<file path="config.mk">
export PLATFORM = asap7
export DESIGN_NAME = uart_fifo_ctl
export DESIGN_NICKNAME = d
export VERILOG_FILES = /design/src/rtl/uart_fifo_pkg.sv /design/src/rtl/uart_fifo_ram.sv /design/src/rtl/uart_fifo_ctl.sv
export SDC_FILE = /design/constraint.sdc
export NUM_CORES = 1
export LEC_CHECK = 0
export BUFFER_PORTS_ARGS = -buffer_cell BUFx2_ASAP7_75t_R
export CAP_MARGIN = 40
export CORE_MARGIN = 0.5
export CORE_UTILIZATION = 58
export CORNER = TC
export DETAILED_ROUTE_END_ITERATION = 6
export PLACE_DENSITY = 0.84
export SETUP_SLACK_MARGIN = 40.0
export SYNTH_ARGS = -nofsm -noshare
export SYNTH_HDL_FRONTEND = slang
export SYNTH_SLANG_ARGS = --single-unit
</file>
<file path="constraint.sdc">
# times in ps, capacitances in fF
create_clock -name clk -period 800 [get_ports clk]
set_input_delay 0 -clock clk [delete_from_list [all_inputs] [get_ports clk]]
set_output_delay 0 -clock clk [all_outputs]
set_load 10 [all_outputs]
</file>
<file path="src/rtl/uart_fifo_pkg.sv">
// uart_fifo_pkg: shared constants, count-width helper and flag bundle for the UART FIFOs
package uart_fifo_pkg;
  localparam int UART_DATA_W = 8;
  localparam int UART_FIFO_DEPTH = 16;
  function automatic int cnt_w(input int depth);
    return $clog2(depth + 1);
  endfunction
  typedef struct packed {
    logic full;
    logic empty;
    logic almost_full;
    logic almost_empty;
    logic trig;
    logic overflow;
    logic underflow;
  } uart_fifo_flags_t;
endpackage

</file>
<file path="src/rtl/uart_fifo_ram.sv">
// uart_fifo_ram: simple dual-port array, synchronous write and asynchronous read
module uart_fifo_ram #(
  parameter int DATA_W = 8,
  parameter int DEPTH = 16,
  parameter int AW = 4
) (
  input  logic              clk,
  input  logic              we,
  input  logic [AW-1:0]     waddr,
  input  logic [DATA_W-1:0] wdata,
  input  logic [AW-1:0]     raddr,
  output logic [DATA_W-1:0] rdata
);
  logic [DATA_W-1:0] mem [DEPTH];
  always_ff @(posedge clk) begin
    if (we) mem[waddr] <= wdata;
  end
  assign rdata = mem[raddr];
endmodule

</file>
<file path="src/rtl/uart_fifo_ctl.sv">
// uart_fifo_ctl: parametrised UART byte FIFO with level flags, flush and sticky errors
module uart_fifo_ctl
  import uart_fifo_pkg::*;
#(
  parameter int DATA_W = UART_DATA_W,
  parameter int DEPTH = UART_FIFO_DEPTH,
  parameter int FWFT = 0,
  parameter int AF_MARGIN = 2,
  parameter int AE_MARGIN = 2,
  localparam int CW = cnt_w(DEPTH),
  localparam int AW = $clog2(DEPTH)
) (
  input  logic              clk,
  input  logic              rst,
  input  logic              flush,
  input  logic              wr_en,
  input  logic [DATA_W-1:0] wr_data,
  input  logic              rd_en,
  output logic [DATA_W-1:0] rd_data,
  output logic              rd_valid,
  output logic [CW-1:0]     count,
  input  logic [CW-1:0]     trig_lvl,
  output logic              trig,
  output logic              full,
  output logic              empty,
  output logic              almost_full,
  output logic              almost_empty,
  output logic              overflow,
  output logic              underflow,
  input  logic              clr_err
);
  logic [AW-1:0] wr_ptr_q, wr_ptr_d, rd_ptr_q, rd_ptr_d;
  logic [CW-1:0] count_q, count_d;
  logic [DATA_W-1:0] rd_data_q, rd_data_d, ram_rdata;
  logic rd_valid_q, rd_valid_d, ovf_q, ovf_d, unf_q, unf_d;
  logic rd_ok, wr_ok, rd_acc, wr_acc;
  uart_fifo_flags_t flags;
  function automatic logic [AW-1:0] nxt(input logic [AW-1:0] p);
    return (p == AW'(DEPTH - 1)) ? '0 : p + 1'b1;
  endfunction
  always_comb begin
    flags.full = count_q == CW'(DEPTH);
    flags.empty = count_q == '0;
    flags.almost_full = int'(count_q) >= DEPTH - AF_MARGIN;
    flags.almost_empty = int'(count_q) <= AE_MARGIN;
    flags.trig = (trig_lvl != '0) && (count_q >= trig_lvl);
    flags.overflow = ovf_q;
    flags.underflow = unf_q;
  end
  always_comb begin
    rd_ok = rd_en & ~flags.empty;
    wr_ok = wr_en & (~flags.full | rd_ok);
    rd_acc = rd_ok & ~flush;
    wr_acc = wr_ok & ~flush;
    wr_ptr_d = flush ? '0 : wr_acc ? nxt(wr_ptr_q) : wr_ptr_q;
    rd_ptr_d = flush ? '0 : rd_acc ? nxt(rd_ptr_q) : rd_ptr_q;
    count_d = flush ? '0 : count_q + CW'(wr_acc) - CW'(rd_acc);
    rd_data_d = rd_acc ? ram_rdata : rd_data_q;
    rd_valid_d = rd_acc;
    ovf_d = (~flush & wr_en & ~wr_ok) | (ovf_q & ~clr_err);
    unf_d = (~flush & rd_en & flags.empty) | (unf_q & ~clr_err);
  end
  always_ff @(posedge clk or posedge rst) begin
    if (rst) begin
      wr_ptr_q <= '0;
      rd_ptr_q <= '0;
      count_q <= '0;
      rd_data_q <= '0;
      rd_valid_q <= 1'b0;
      ovf_q <= 1'b0;
      unf_q <= 1'b0;
    end else begin
      wr_ptr_q <= wr_ptr_d;
      rd_ptr_q <= rd_ptr_d;
      count_q <= count_d;
      rd_data_q <= rd_data_d;
      rd_valid_q <= rd_valid_d;
      ovf_q <= ovf_d;
      unf_q <= unf_d;
    end
  end
  uart_fifo_ram #(.DATA_W(DATA_W), .DEPTH(DEPTH), .AW(AW)) u_ram (
    .clk(clk),
    .we(wr_acc),
    .waddr(wr_ptr_q),
    .wdata(wr_data),
    .raddr(rd_ptr_q),
    .rdata(ram_rdata)
  );
  assign rd_data = (FWFT != 0) ? ram_rdata : rd_data_q;
  assign rd_valid = (FWFT != 0) ? ~flags.empty : rd_valid_q;
  assign count = count_q;
  assign trig = flags.trig;
  assign full = flags.full;
  assign empty = flags.empty;
  assign almost_full = flags.almost_full;
  assign almost_empty = flags.almost_empty;
  assign overflow = flags.overflow;
  assign underflow = flags.underflow;
endmodule

</file>
==> results of run 1 <==
-- path summary, 6_finish.rpt --
check | slack, ps | startpoint | end | cells after the start
max | 254 | count[2]$_DFF_PP0_ | count[4]$_DFF_PP0_ | 10
min | 1 | wr_data[4] | u_ram.mem[14][4]$_DFFE_PP_ | 4
max reg2reg | 254 | count[2]$_DFF_PP0_ | count[4]$_DFF_PP0_ | 10
min reg2reg | 54 | u_ram.mem[12][1]$_DFFE_PP_ | u_ram.mem[12][1]$_DFFE_PP_ | 1
max in group asynchronous | 761 | rst | rd_ptr_q[0]$_DFFE_PP0P_ | 6
min in group asynchronous | 5 | rst | rd_data[7]$_DFFE_PP0P_ | 6
-- critical path, cell delays in order, from the launching register on --
cell	delay, ps
DFFASRHQNx1_ASAP7_75t_R	90
AND5x2_ASAP7_75t_R	52
OR3x1_ASAP7_75t_R	58
INVx1_ASAP7_75t_R	104
XNOR2x2_ASAP7_75t_R	63
OR2x2_ASAP7_75t_R	27
FAx1_ASAP7_75t_R	37
NOR2x1_ASAP7_75t_R	22
AO21x1_ASAP7_75t_R	26
XNOR2x2_ASAP7_75t_R	28
AND2x2_ASAP7_75t_R	19
-- synth_stat cells --
library cell / number
AND2x2_ASAP7_75t_R: 61
AND2x4_ASAP7_75t_R: 7
AND3x1_ASAP7_75t_R: 21
AND4x1_ASAP7_75t_R: 11
AND5x2_ASAP7_75t_R: 1
AO21x1_ASAP7_75t_R: 177
AO21x2_ASAP7_75t_R: 6
AO221x1_ASAP7_75t_R: 17
AO32x1_ASAP7_75t_R: 1
AOI211x1_ASAP7_75t_R: 3
AOI21x1_ASAP7_75t_R: 1
AOI22x1_ASAP7_75t_R: 8
BUFx12f_ASAP7_75t_R: 1
BUFx2_ASAP7_75t_R: 38
BUFx3_ASAP7_75t_R: 7
BUFx4f_ASAP7_75t_R: 4
BUFx6f_ASAP7_75t_R: 12
DFFASRHQNx1_ASAP7_75t_R: 24
DFFHQNx1_ASAP7_75t_R: 128
FAx1_ASAP7_75t_R: 1
INVx1_ASAP7_75t_R: 45
INVx2_ASAP7_75t_R: 1
NAND2x1_ASAP7_75t_R: 29
NAND3x1_ASAP7_75t_R: 1
NOR2x1_ASAP7_75t_R: 110
NOR3x1_ASAP7_75t_R: 1
OA211x2_ASAP7_75t_R: 20
OA21x2_ASAP7_75t_R: 10
OAI21x1_ASAP7_75t_R: 10
OAI22x1_ASAP7_75t_R: 8
OR2x2_ASAP7_75t_R: 4
OR3x1_ASAP7_75t_R: 14
OR5x1_ASAP7_75t_R: 3
TIEHIx1_ASAP7_75t_R: 1
XNOR2x1_ASAP7_75t_R: 1
XNOR2x2_ASAP7_75t_R: 7
XOR2x2_ASAP7_75t_R: 1
-- cells by family (layout without fill, tap and decap cells) --
family,after synthesis,in the layout,share of synthesized area
simple gates,263,263,0.226
compound gates,261,261,0.247
flops,152,152,0.437
buf+inv,108,168,0.0743
xor+xnor,9,9,0.0137
fa+ha+maj,1,1,0.00192
other cells,1,24,0.000412
-- power by group --
part           switching (µW)  internal, µW  total [µW]
combinational             159           140         299
clock                    88.3           143         231
sequential               38.5           298         336
-- flip-flops by register name (all words and copies together), names as in the netlist --
register	count
u_ram.mem	128
rd_data	8
count	5
rd_ptr_q	4
wr_ptr_q	4
overflow	1
rd_valid	1
underflow	1
-- through the flow --
stage	utilization	setup slack, ps	std cells	hold slack (ps)	area, µm²
global route	0.658	243	976	0.194	117
global placement	0.602	272	894	29.6	107
finish	0.658	254	976	1.00	117
detailed placement	0.605	263	895	29.4	108
floorplan	-	392	818	7.30	107
CTS	0.657	260	973	0.205	117
-- what timing repair did --
action                                  CTS  global route
endpoints found under the setup margin    0             0
hold buffers                             46             3
endpoints found under the hold margin   166             5
-- per-layer routing --
metal  track usage  vias up
M3           0.254      480
M2           0.284     3828
M4          0.0308       52
M5          0.0223        0
M6               0        0
M1               -     2806
M7               0        -
-- cell type report --
class                   count  share of cell area
clock inverters             6             0.00423
flip-flops and latches    152               0.397
tie cells                  24             0.00897
inverters                  46              0.0174
well taps                  98              0.0244
repair buffers             90              0.0593
clock buffers              26              0.0462
multi-input cells         534               0.443
-- cells in the final DEF (no fill, tap or decap), drive strengths merged, types with 3 or more instances in the layout --
cell type	n
AO21	183
DFFHQN	128
BUF	116
NOR2	110
AND2	68
INV	52
NAND2	29
DFFASRHQN	24
TIEHI	24
AND3	21
OA211	20
AO221	17
OR3	14
AND4	11
OAI21	10
OA21	10
AOI22	8
OAI22	8
XNOR2	8
OR2	4
AOI211	3
OR5	3
==> impl_table.tex, run 1 <==
\begin{tabular}{lr}
\hline
Metric & Value \\
\hline
\multicolumn{2}{l}{\textbf{Status}} \\
Result of the run & finished, final reports clean \\
\multicolumn{2}{l}{\textbf{Floorplanning}} \\
Number of core rows & just under 50 \\
Starting density of the core & 0.597 \\
Height of the chip & between 10 and 15 µm \\
Total core area & around 180 µm² \\
Die footprint & 211 µm² \\
Horizontal die dimension & roughly 15 µm \\
Ports placed on the boundary & 40 \\
\multicolumn{2}{l}{\textbf{Finish}} \\
Relative area change from synthesis to final layout & 10.2\% \\
Share of final-layout standard cells stronger than drive strength 1 & 0.274 \\
Register area & 46.4 µm² \\
FILL cells & between 800 and 900 \\
Ant diodes & 0 \\
Combined area of the multi-input logic cells & a little over 50 µm² \\
Total number of nets in the final design & around 900 \\
\multicolumn{2}{l}{\textbf{Routing}} \\
Detailed-router iteration count before antenna repair & 4 \\
Top layer used by detailed routing & M5 \\
Routed length on M4 & 241 µm \\
M2 wire length & around 740 µm \\
Number of design rule violations left after detail routing & 0 \\
Average wire length per cell after detail routing & $\sim$2.1 µm \\
Number of nets with antenna violations after detailed routing & 0 \\
Vias & just over 7,000 \\
Final wirelength & $\sim$2.1 mm \\
Via-to-Cell Ratio & $\sim$7.3 \\
Routed M3 length & $\sim$1.1 mm \\
DR iter-0 viols & 264 \\
\multicolumn{2}{l}{\textbf{Hold path}} \\
Hold Crit Class & in2reg \\
\multicolumn{2}{l}{\textbf{CTS}} \\
Clock buffer count from CTS & 17 \\
Clock Root Buffer & BUFx4\_ASAP7\_75t\_R \\
Number of gates resized after CTS & 0 \\
H-tree depth reported by CTS & 4 \\
Number of buffers on the longest clock path & 2 \\
Clock Latency Late Sink & $\sim$86 ps \\
Post-CTS repair timing setup buffer count & 0 \\
Clock tree from TritonCTS & done \\
Num Clock Sinks & about 150 \\
Clock-pin slew of the registers on the worst-case setup and hold paths & around 16 ps \\
\multicolumn{2}{l}{\textbf{Logic synthesis}} \\
Cell taking the most area after synthesis & DFFHQNx1\_ASAP7\_75t\_R \\
Cell types with the largest area share after synthesis & DFFHQNx1\_ASAP7\_75t\_R 35\%, AO21x1\_ASAP7\_75t\_R 15\%, NOR2x1\_ASAP7\_75t\_R 9.1\%, DFFASRHQNx1\_ASAP7\_75t\_R 8.6\%, AND2x2\_ASAP7\_75t\_R 5.0\% \\
Synthesized cell area & about 110 µm² \\
Proportion of netlist area held by the largest area contributor & 0.351 \\
Seq/Total Area, Yosys & 0.437 \\
Number of distinct library cell variants in the gate-level netlist after synthesis & 37 \\
Synthesized instance count & about 800 \\
Warning count from the yosys run & 1 \\
Count of state elements after synthesis & between 150 and 200 \\
Average cell area after synthesis & 0.134 µm² \\
\multicolumn{2}{l}{\textbf{STA}} \\
Hold Fails Final Rpt & 0 \\
Worst slew margin relative to its limit & 0.410 \\
Measured slew at the worst slew-check pin & 189 ps \\
Unrepaired setup endpoints after global routing & false \\
Final setup viols & 0 \\
Final-layout setup total negative slack & 0 ps \\
Max Fclk & approximately 1.8 GHz \\
Count of final max-slew check failures & 0 \\
Final critical delay including setup and external delays & roughly 550 ps \\
Clock skew & 7.32 ps \\
Final clock period utilization by the worst path & 0.682 \\
\multicolumn{2}{l}{\textbf{Placed design}} \\
HPWL Detailed & roughly 1.4 mm \\
Port bufs & 39 \\
GP Congestion & roughly 0.64 \\
\multicolumn{2}{l}{\textbf{GRT}} \\
Wire length of the first global-routing pass & between 3 and 4 mm \\
Gr ovfl total & 0 \\
Vias in the first global route & 6,614 \\
Total Routing Usage GR & 0.122 \\
Pin count of the biggest net entering global routing & 52 \\
\multicolumn{2}{l}{\textbf{Worst setup path}} \\
Worst setup SP type & flop \\
Max FO, Critical Path & 21 \\
Endpoint kind of the worst setup timing path & flop \\
Category of the most critical setup path & reg2reg \\
Required time of the critical path & $\sim$870 ps \\
Worst endpoint data arrival time & about 600 ps \\
\multicolumn{2}{l}{\textbf{Power}} \\
Total power of the final layout & between 800 and 900 µW \\
Power per cell area & between 7000 and 8000 mW/mm² \\
Static leakage & 0.105 µW \\
Largest vdd supply drop & between 0.002 and 0.0025 V \\
\multicolumn{2}{l}{\textbf{Flow run}} \\
Max-cap violations & 0 \\
\hline
\end{tabular}
(Power assumes the default switching activity.)
==> run 2, diff against run 1 <==
--- a/config.mk
+++ b/config.mk
@@ -5,6 +5,7 @@
 export SDC_FILE = /design/constraint.sdc
 export NUM_CORES = 1
 export LEC_CHECK = 0
+export ABC_AREA = 1
 export BUFFER_PORTS_ARGS = -buffer_cell BUFx2_ASAP7_75t_R
 export CAP_MARGIN = 40
 export CORE_MARGIN = 0.5
==> constraint.sdc (replaced) <==
# times in ps, capacitances in fF
create_clock -name clk -period 520 [get_ports clk]
set_input_delay 0 -clock clk [delete_from_list [all_inputs] [get_ports clk]]
set_output_delay 0 -clock clk [all_outputs]
set_load 10 [all_outputs]
==> impl_table.tex, run 2 <==
\begin{tabular}{lr}
\hline
Metric & Value \\
\hline
\multicolumn{2}{l}{\textbf{CTS}} \\
Clock Latency Late Sink & 88 ps (was 86 ps) \\
Number of buffers on the longest clock path & 2 (unchanged) \\
Clock buffer count from CTS & 17 (unchanged) \\
Num Clock Sinks & 152 (unchanged) \\
Clock-pin slew of the registers on the worst-case setup and hold paths & 16 ps (about the same) \\
H-tree depth reported by CTS & 4 (unchanged) \\
Clock Root Buffer & BUFx4\_ASAP7\_75t\_R (unchanged) \\
Clock tree from TritonCTS & done (unchanged) \\
\multicolumn{2}{l}{\textbf{Logic synthesis}} \\
Proportion of netlist area held by the largest area contributor & 0.323 (was 0.351) \\
Warning count from the yosys run & 1 (unchanged) \\
Synthesized instance count & 906 (was 795) \\
Number of distinct library cell variants in the gate-level netlist after synthesis & 34 (was 37) \\
Count of state elements after synthesis & 152 (unchanged) \\
Parity-gate share of the synthesized area counting xor and xnor cells & 0.00139 (was 0.0137) \\
Average cell area after synthesis & 0.127 µm² (was 0.134 µm²) \\
Primary flip-flop cell chosen by synthesis mapping & DFFHQNx1\_ASAP7\_75t\_R (unchanged) \\
Fraction of registers with async set or reset after synthesis & 0.158 (unchanged) \\
Combinational family with the most area after synthesis & compound AO/OA/AOI/OAI gates (unchanged) \\
Adder-cell share of the synthesized area & 0.00177 (was 0.00192) \\
Seq/Total Area, Yosys & 0.402 (was 0.437) \\
Synthesized cell area & 115 µm² (was 106 µm²) \\
Cell types with the largest area share after synthesis & DFFHQNx1\_ASAP7\_75t\_R 32\%, OAI21x1\_ASAP7\_75t\_R 14\%, OA21x2\_ASAP7\_75t\_R 8.8\%, NAND2x1\_ASAP7\_75t\_R 8.3\%, DFFASRHQNx1\_ASAP7\_75t\_R 7.9\% (was DFFHQNx1\_ASAP7\_75t\_R 35\%, AO21x1\_ASAP7\_75t\_R 15\%, NOR2x1\_ASAP7\_75t\_R 9.1\%, DFFASRHQNx1\_ASAP7\_75t\_R 8.6\%, AND2x2\_ASAP7\_75t\_R 5.0\%) \\
Fraction of the mapped netlist area in simple logic gates & 0.163 (was 0.226) \\
Cell taking the most area after synthesis & DFFHQNx1\_ASAP7\_75t\_R (unchanged) \\
Most used standard cells in the synthesized netlist & 135 x INVx1\_ASAP7\_75t\_R, 135 x OAI21x1\_ASAP7\_75t\_R, 128 x DFFHQNx1\_ASAP7\_75t\_R (was 177 x AO21x1\_ASAP7\_75t\_R, 128 x DFFHQNx1\_ASAP7\_75t\_R, 110 x NOR2x1\_ASAP7\_75t\_R) \\
Compound-cell area share of the yosys netlist & 0.328 (was 0.247) \\
\multicolumn{2}{l}{\textbf{Finish}} \\
Flip-flop count of the largest register after layout & 128 (unchanged) \\
Ant diodes & 0 (unchanged) \\
Final design area excluding fillers & 127 µm² (was 117 µm²) \\
Most used cells in the layout excluding fill and tap cells & 135 x OAI21x1\_ASAP7\_75t\_R, 134 x INVx1\_ASAP7\_75t\_R, 128 x DFFHQNx1\_ASAP7\_75t\_R (was 177 x AO21x1\_ASAP7\_75t\_R, 128 x DFFHQNx1\_ASAP7\_75t\_R, 110 x NOR2x1\_ASAP7\_75t\_R) \\
FILL cells & 1,006 (was 829) \\
Relative area change from synthesis to final layout & 9.68\% (was 10.2\%) \\
Share of final-layout standard cells stronger than drive strength 1 & 0.271 (was 0.274) \\
Largest register by flop count & u\_ram.mem (unchanged) \\
Leading cell type in the layout, fill and taps excluded & OAI21x1\_ASAP7\_75t\_R (was AO21x1\_ASAP7\_75t\_R) \\
Combined area of the multi-input logic cells & 57.1 µm² (was 51.9 µm²) \\
Total number of nets in the final design & 1,006 (was 885) \\
Register area & 46.4 µm² (unchanged) \\
\multicolumn{2}{l}{\textbf{Floorplanning}} \\
Horizontal die dimension & 15.1 µm (was 14.5 µm) \\
Number of core rows & 52 (was 49) \\
Total core area & 197 µm² (was 178 µm²) \\
Height of the chip & 15.1 µm (was 14.5 µm) \\
Starting density of the core & 0.586 (was 0.597) \\
Die footprint & 228 µm² (was 211 µm²) \\
Ports placed on the boundary & 40 (unchanged) \\
\multicolumn{2}{l}{\textbf{GRT}} \\
Vias in the first global route & 6,886 (was 6,614) \\
Total Routing Usage GR & 0.119 (was 0.122) \\
Pin count of the biggest net entering global routing & 59 (was 52) \\
Gr ovfl total & 0 (unchanged) \\
Wire length of the first global-routing pass & 3.41 mm (was 3.27 mm) \\
\multicolumn{2}{l}{\textbf{STA}} \\
Clock skew & 9.60 ps (was 7.32 ps) \\
Worst slew margin relative to its limit & 0.256 (was 0.410) \\
Final clock period utilization by the worst path & 0.868 (was 0.682) \\
Final critical delay including setup and external delays & 452 ps (was 546 ps) \\
Unrepaired setup endpoints after global routing & false (unchanged) \\
Hold Fails Final Rpt & 0 (unchanged) \\
Count of final max-slew check failures & 0 (unchanged) \\
Measured slew at the worst slew-check pin & 238 ps (was 189 ps) \\
Final-layout setup total negative slack & 0 ps (unchanged) \\
Max Fclk & 2.21 GHz (was 1.83 GHz) \\
Final setup viols & 0 (unchanged) \\
\multicolumn{2}{l}{\textbf{Placed design}} \\
DP Area & 117 µm² (was 108 µm²) \\
GP Congestion & 0.564 (was 0.642) \\
HPWL Detailed & 1.36 mm (about the same) \\
Port bufs & 39 (unchanged) \\
\multicolumn{2}{l}{\textbf{Routing}} \\
Via-to-Cell Ratio & 7.07 (was 7.34) \\
Detailed-router iteration count before antenna repair & 4 (unchanged) \\
Average wire length per cell after detail routing & 1.95 µm (was 2.11 µm) \\
Number of design rule violations left after detail routing & 0 (unchanged) \\
Number of nets with antenna violations after detailed routing & 0 (unchanged) \\
Vias & 7,789 (was 7,166) \\
DR iter-0 viols & 165 (was 264) \\
Final wirelength & 2.15 mm (was 2.06 mm) \\
\multicolumn{2}{l}{\textbf{Worst setup path}} \\
Worst setup SP type & flop (unchanged) \\
Worst path cell trace & AND2x2 > NAND2x1 > OAI21x1 > NOR2x1 > OAI21x1 > FAx1 > OR3x1 > OAI21x1 > OR2x2 > AND3x1 (was AND5x2 > OR3x1 > INVx1 > XNOR2x2 > OR2x2 > FAx1 > NOR2x1 > AO21x1 > XNOR2x2 > AND2x2) \\
Category of the most critical setup path & reg2reg (unchanged) \\
Standard cell with the maximum stage delay on the critical path & DFFASRHQNx1\_ASAP7\_75t\_R (was INVx1\_ASAP7\_75t\_R) \\
Most frequent cell on the critical path & OAI21x1\_ASAP7\_75t\_R (was XNOR2x2\_ASAP7\_75t\_R) \\
Endpoint kind of the worst setup timing path & flop (unchanged) \\
Worst path buffer plus inverter count & 0 (was 1) \\
Gate family responsible for the most delay along the worst path & simple AND/OR/NAND/NOR gates (unchanged) \\
Max FO, Critical Path & 15 (was 21) \\
Slowest Stage Delay on Critical Path & 90 ps (was 104 ps) \\
Required time of the critical path & 583 ps (was 869 ps) \\
Worst endpoint data arrival time & 515 ps (was 615 ps) \\
\multicolumn{2}{l}{\textbf{Flow run}} \\
Max-cap violations & 0 (unchanged) \\
\multicolumn{2}{l}{\textbf{Power}} \\
Static leakage & 0.115 µW (was 0.105 µW) \\
Largest vdd supply drop & 0.00395 V (was 0.00241 V) \\
Power per cell area & 10,500 mW/mm² (was 7410 mW/mm²) \\
\multicolumn{2}{l}{\textbf{Status}} \\
Result of the run & finished, final reports clean (unchanged) \\
\multicolumn{2}{l}{\textbf{Hold path}} \\
Hold Crit Class & in2reg (unchanged) \\
\hline
\end{tabular}
[run 2: timing repair]
item | in CTS | in global routing
setup buffers | 0 | 0
hold buffers | 54 | 0
resized for setup | 0 | 0
hold endpoints to repair | 83 | 0
[run 2: through the flow]
| stage | setup slack, ps | hold slack [ps] | utilization | cells | total power (µW) |
|---|---|---|---|---|---|
| floorplan | 107 | -5.39 | - | 929 | 941 |
| global placement | 83.8 | 20.2 | 0.593 | 1016 | 990 |
| detailed placement | 79.5 | 20.8 | 0.596 | 1017 | 1000 |
| CTS | 76.1 | 3.04 | 0.642 | 1102 | 1320 |
| global route | 53.9 | 1.26 | 0.642 | 1102 | 1360 |
| finish | 68.4 | 2.65 | 0.642 | 1102 | 1320 |
[run 2: kinds of logic after synthesis]
group,Yosys count
AOI/OAI and AO/OA,354
xor gates and xnor gates,1
adders and majority gates,1
buffers and inverters,198
DFF,152
other,1
and+or+nand+nor,199
[run 2: final cells by class]
type,instances,area share
multi-input cells,555,0.451
well taps,104,0.0240
tie cells,24,0.00829
inverters,135,0.0468
clock inverters,8,0.00553
clock buffers,23,0.0357
flip-flops and latches,152,0.367
repair buffers,101,0.0619
[run 2: worst reg2reg max path, stage delays in order (launching register included)]
cell and delay [ps]:
DFFASRHQNx1_ASAP7_75t_R 90, AND2x2_ASAP7_75t_R 35, NAND2x1_ASAP7_75t_R 18, OAI21x1_ASAP7_75t_R 60, NOR2x1_ASAP7_75t_R 56, OAI21x1_ASAP7_75t_R 32, FAx1_ASAP7_75t_R 39, OR3x1_ASAP7_75t_R 41
OAI21x1_ASAP7_75t_R 12, OR2x2_ASAP7_75t_R 22, AND3x1_ASAP7_75t_R 22
[run 2: path summary, 6_finish.rpt]
check                                     startpoint                        end  slack (ps)  depth (start not counted)
min in group asynchronous                        rst         overflow$_DFF_PP0_          12                          7
max in group asynchronous                        rst     rd_data[2]$_DFFE_PP0P_         411                          8
max reg2reg                       count[2]$_DFF_PP0_         count[4]$_DFF_PP0_          68                         10
min                                            wr_en         overflow$_DFF_PP0_           3                          6
min reg2reg                u_ram.mem[2][5]$_DFFE_PP_  u_ram.mem[2][5]$_DFFE_PP_          64                          2
max                               count[2]$_DFF_PP0_         count[4]$_DFF_PP0_          68                         10
[run 2: layer usage]
metal	global-route usage	part of all wire	wire length [µm]	vias up
M1	-	-	-	3066
M2	0.286	0.37	791	4240
M5	0.0268	0.019	40	0
M6	0	0	0	0
M3	0.241	0.50	1080	446
M4	0.0232	0.11	233	37
M7	0	0	0	-
[run 2: power breakdown]
group	internal [µW]	switching, µW
registers	432	36.0
logic	221	311
clock network	186	138
total	839	484
==> run 3, diff against run 2 <==
--- a/config.mk
+++ b/config.mk
@@ -6,13 +6,13 @@
 export NUM_CORES = 1
 export LEC_CHECK = 0
 export ABC_AREA = 1
-export BUFFER_PORTS_ARGS = -buffer_cell BUFx2_ASAP7_75t_R
 export CAP_MARGIN = 40
 export CORE_MARGIN = 0.5
 export CORE_UTILIZATION = 58
 export CORNER = TC
 export DETAILED_ROUTE_END_ITERATION = 6
-export PLACE_DENSITY = 0.84
+export DONT_BUFFER_PORTS = 1
+export PLACE_DENSITY = 0.82
 export SETUP_SLACK_MARGIN = 40.0
 export SYNTH_ARGS = -nofsm -noshare
 export SYNTH_HDL_FRONTEND = slang
==> constraint.sdc (replaced) <==
# times in ps, capacitances in fF
create_clock -name clk -period 520 [get_ports clk]
set_input_delay 104 -clock clk [delete_from_list [all_inputs] [get_ports clk]]
set_output_delay 104 -clock clk [all_outputs]
set_load 10 [all_outputs]
==> impl_table.tex, run 3 (same netlist as run 2, synthesis figures left out) <==
\begin{tabular}{lr}
\hline
Metric & Value \\
\hline
\multicolumn{2}{l}{\textbf{Status}} \\
Result of the run & finished, final reports clean (unchanged) \\
\multicolumn{2}{l}{\textbf{Worst setup path}} \\
Required time of the critical path & 584 ps (was 583 ps) \\
Max FO, Critical Path & 12 (was 15) \\
Reg-to-Reg Start & count[2]\$\_DFF\_PP0\_ (unchanged) \\
Worst-case reg-to-reg path depth & 11 (was 10) \\
Worst setup SP type & flop (unchanged) \\
Endpoint kind of the worst setup timing path & flop (unchanged) \\
Worst endpoint data arrival time & 500 ps (was 515 ps) \\
Startpoint of the worst setup timing path & count[2]\$\_DFF\_PP0\_ (unchanged) \\
Category of the most critical setup path & reg2reg (unchanged) \\
\multicolumn{2}{l}{\textbf{CTS}} \\
Post-CTS repair timing setup buffer count & 0 (unchanged) \\
Number of gates resized after CTS & 0 (unchanged) \\
Clock tree from TritonCTS & done (unchanged) \\
Clock-pin slew of the registers on the worst-case setup and hold paths & 15 ps (was 16 ps) \\
H-tree depth reported by CTS & 4 (unchanged) \\
Number of buffers on the longest clock path & 2 (unchanged) \\
Num Clock Sinks & 152 (unchanged) \\
Clock Latency Late Sink & 85 ps (was 88 ps) \\
Number of buffers inserted by hold repair at cts & 0 (was 54) \\
Clock buffer count from CTS & 17 (unchanged) \\
Clock Root Buffer & BUFx4\_ASAP7\_75t\_R (unchanged) \\
\multicolumn{2}{l}{\textbf{STA}} \\
Worst slew margin relative to its limit & 0.258 (was 0.256) \\
Final clock period utilization by the worst path & 0.839 (was 0.868) \\
Unrepaired setup endpoints after global routing & false (unchanged) \\
Final setup viols & 0 (unchanged) \\
Max Fclk & 2.29 GHz (was 2.21 GHz) \\
Count of final max-slew check failures & 0 (unchanged) \\
Final critical delay including setup and external delays & 436 ps (was 452 ps) \\
Final-layout setup total negative slack & 0 ps (unchanged) \\
Hold Fails Final Rpt & 0 (unchanged) \\
Clock skew & 5.72 ps (was 9.60 ps) \\
Measured slew at the worst slew-check pin & 237 ps (was 238 ps) \\
\multicolumn{2}{l}{\textbf{Routing}} \\
Via-to-Cell Ratio & 7.31 (was 7.07) \\
M2 wire length & 811 µm (was 791 µm) \\
DR iter-0 viols & 174 (was 165) \\
Number of design rule violations left after detail routing & 0 (unchanged) \\
Average wire length per cell after detail routing & 2.01 µm (was 1.95 µm) \\
Detailed-router iteration count before antenna repair & 4 (unchanged) \\
Routed M3 length & 978 µm (was 1.08 mm) \\
Number of nets with antenna violations after detailed routing & 0 (unchanged) \\
Routed length on M4 & 222 µm (was 233 µm) \\
Final wirelength & 2.05 mm (was 2.15 mm) \\
Vias & 7,432 (was 7,789) \\
\multicolumn{2}{l}{\textbf{Finish}} \\
Total number of nets in the final design & 919 (was 1,006) \\
Ant diodes & 0 (unchanged) \\
Register area & 46.4 µm² (unchanged) \\
Share of final-layout standard cells stronger than drive strength 1 & 0.202 (was 0.271) \\
Flip-flop count of the largest register after layout & 128 (unchanged) \\
Most used cells in the layout excluding fill and tap cells & 135 x OAI21x1\_ASAP7\_75t\_R, 134 x INVx1\_ASAP7\_75t\_R, 128 x DFFHQNx1\_ASAP7\_75t\_R (unchanged) \\
Final design area excluding fillers & 120 µm² (was 127 µm²) \\
Final Util & 0.611 (was 0.642) \\
Leading cell type in the layout, fill and taps excluded & OAI21x1\_ASAP7\_75t\_R (unchanged) \\
Largest register by flop count & u\_ram.mem (unchanged) \\
FILL cells & 1,006 (unchanged) \\
Combined area of the multi-input logic cells & 57.1 µm² (unchanged) \\
Relative area change from synthesis to final layout & 4.37\% (was 9.68\%) \\
\multicolumn{2}{l}{\textbf{Hold path}} \\
Hold path startpoint & flush (was wr\_en) \\
Number of cells on the worst hold path & 1 (was 6) \\
Hold Crit Class & in2reg (unchanged) \\
\multicolumn{2}{l}{\textbf{Power}} \\
Share of total power in the clock network & 0.251 (was 0.244) \\
Power per cell area & 10,700 mW/mm² (was 10,500 mW/mm²) \\
Static leakage & 0.108 µW (was 0.115 µW) \\
Combinational Power Share & 0.386 (was 0.402) \\
Largest vdd supply drop & 0.00361 V (was 0.00395 V) \\
Fraction of power spent switching nets & 0.374 (was 0.366) \\
Sequential share of power & 0.363 (was 0.354) \\
Switching power summed over all nets & 483 µW (was 484 µW) \\
P\_int & 807 µW (was 839 µW) \\
\multicolumn{2}{l}{\textbf{Floorplanning}} \\
Ports placed on the boundary & 40 (unchanged) \\
Number of core rows & 52 (unchanged) \\
Starting density of the core & 0.586 (unchanged) \\
Total core area & 197 µm² (unchanged) \\
Die footprint & 228 µm² (unchanged) \\
Horizontal die dimension & 15.1 µm (unchanged) \\
Height of the chip & 15.1 µm (unchanged) \\
\multicolumn{2}{l}{\textbf{GRT}} \\
Total Routing Usage GR & 0.114 (was 0.119) \\
Pin count of the biggest net entering global routing & 59 (unchanged) \\
Wire length of the first global-routing pass & 3.28 mm (was 3.41 mm) \\
Vias in the first global route & 6,600 (was 6,886) \\
Gr ovfl total & 0 (unchanged) \\
\multicolumn{2}{l}{\textbf{Placed design}} \\
DP Area & 115 µm² (was 117 µm²) \\
GP Congestion & 0.561 (was 0.564) \\
HPWL Detailed & 1.40 mm (was 1.36 mm) \\
Port bufs & 0 (was 39) \\
\multicolumn{2}{l}{\textbf{Flow run}} \\
Max-cap violations & 0 (unchanged) \\
\hline
\end{tabular}
## run 3: worst paths after layout
check	endpoint	slack, ps
setup / recovery	count[4]$_DFF_PP0_	84
setup reg to reg	count[4]$_DFF_PP0_	84
max in group asynchronous	rd_ptr_q[1]$_DFFE_PP0P_	425
min in group asynchronous	rd_data[0]$_DFFE_PP0P_	50
hold reg to reg	u_ram.mem[3][5]$_DFFE_PP_	64
hold / removal	count[3]$_DFF_PP0_	12
## run 3: cell type report
class | count | share of cell area
Tie cell | 24 | 0.00871
Inverter | 135 | 0.0491
Tap cell | 104 | 0.0252
Clock inverter | 11 | 0.0102
Clock buffer | 21 | 0.0352
Sequential cell | 152 | 0.385
Timing Repair Buffer | 14 | 0.0121
Multi-Input combinational cell | 555 | 0.474
## run 3: through the flow
step / total power, µW / hold slack, ps / worst slack [ps] / cells
after floorplan: 941 / 61.1 / 107 / 929
after detailed placement: 974 / 62.9 / 88.9 / 984
after CTS: 1290 / 10.0 / 86.3 / 1016
after global routing: 1330 / 6.47 / 65.9 / 1016
after global placement: 965 / 62.5 / 94.0 / 983
final: 1290 / 11.6 / 83.6 / 1016
## run 3: worst max-delay path, cell delays in order, from the launching register on
cell,delay (ps)
DFFASRHQNx1_ASAP7_75t_R,89
AND2x2_ASAP7_75t_R,40
NAND2x1_ASAP7_75t_R,21
OAI21x1_ASAP7_75t_R,17
INVx1_ASAP7_75t_R,46
NOR2x1_ASAP7_75t_R,39
OAI21x1_ASAP7_75t_R,26
FAx1_ASAP7_75t_R,36
OR3x1_ASAP7_75t_R,41
OAI21x1_ASAP7_75t_R,12
OR2x2_ASAP7_75t_R,22
AND3x1_ASAP7_75t_R,24
## run 3: power by group through the flow
stage / registers (µW) / logic (µW) / clock network [µW]
5_1_grt: 471 / 517 / 337
4_1_cts: 469 / 496 / 326
3_3_place_gp: 478 / 487 / 0
6_report: 469 / 498 / 324
3_5_place_dp: 480 / 495 / 0
2_1_floorplan: 469 / 472 / 0
## run 3: layer usage
layer | vias to the layer above | share of wire | track usage
M1 | 2893 | - | -
M2 | 4088 | 0.40 | 0.286
M3 | 417 | 0.48 | 0.219
M4 | 34 | 0.11 | 0.0262
M5 | 0 | 0.016 | 0.0254
M6 | 0 | 0 | 0
M7 | - | 0 | 0
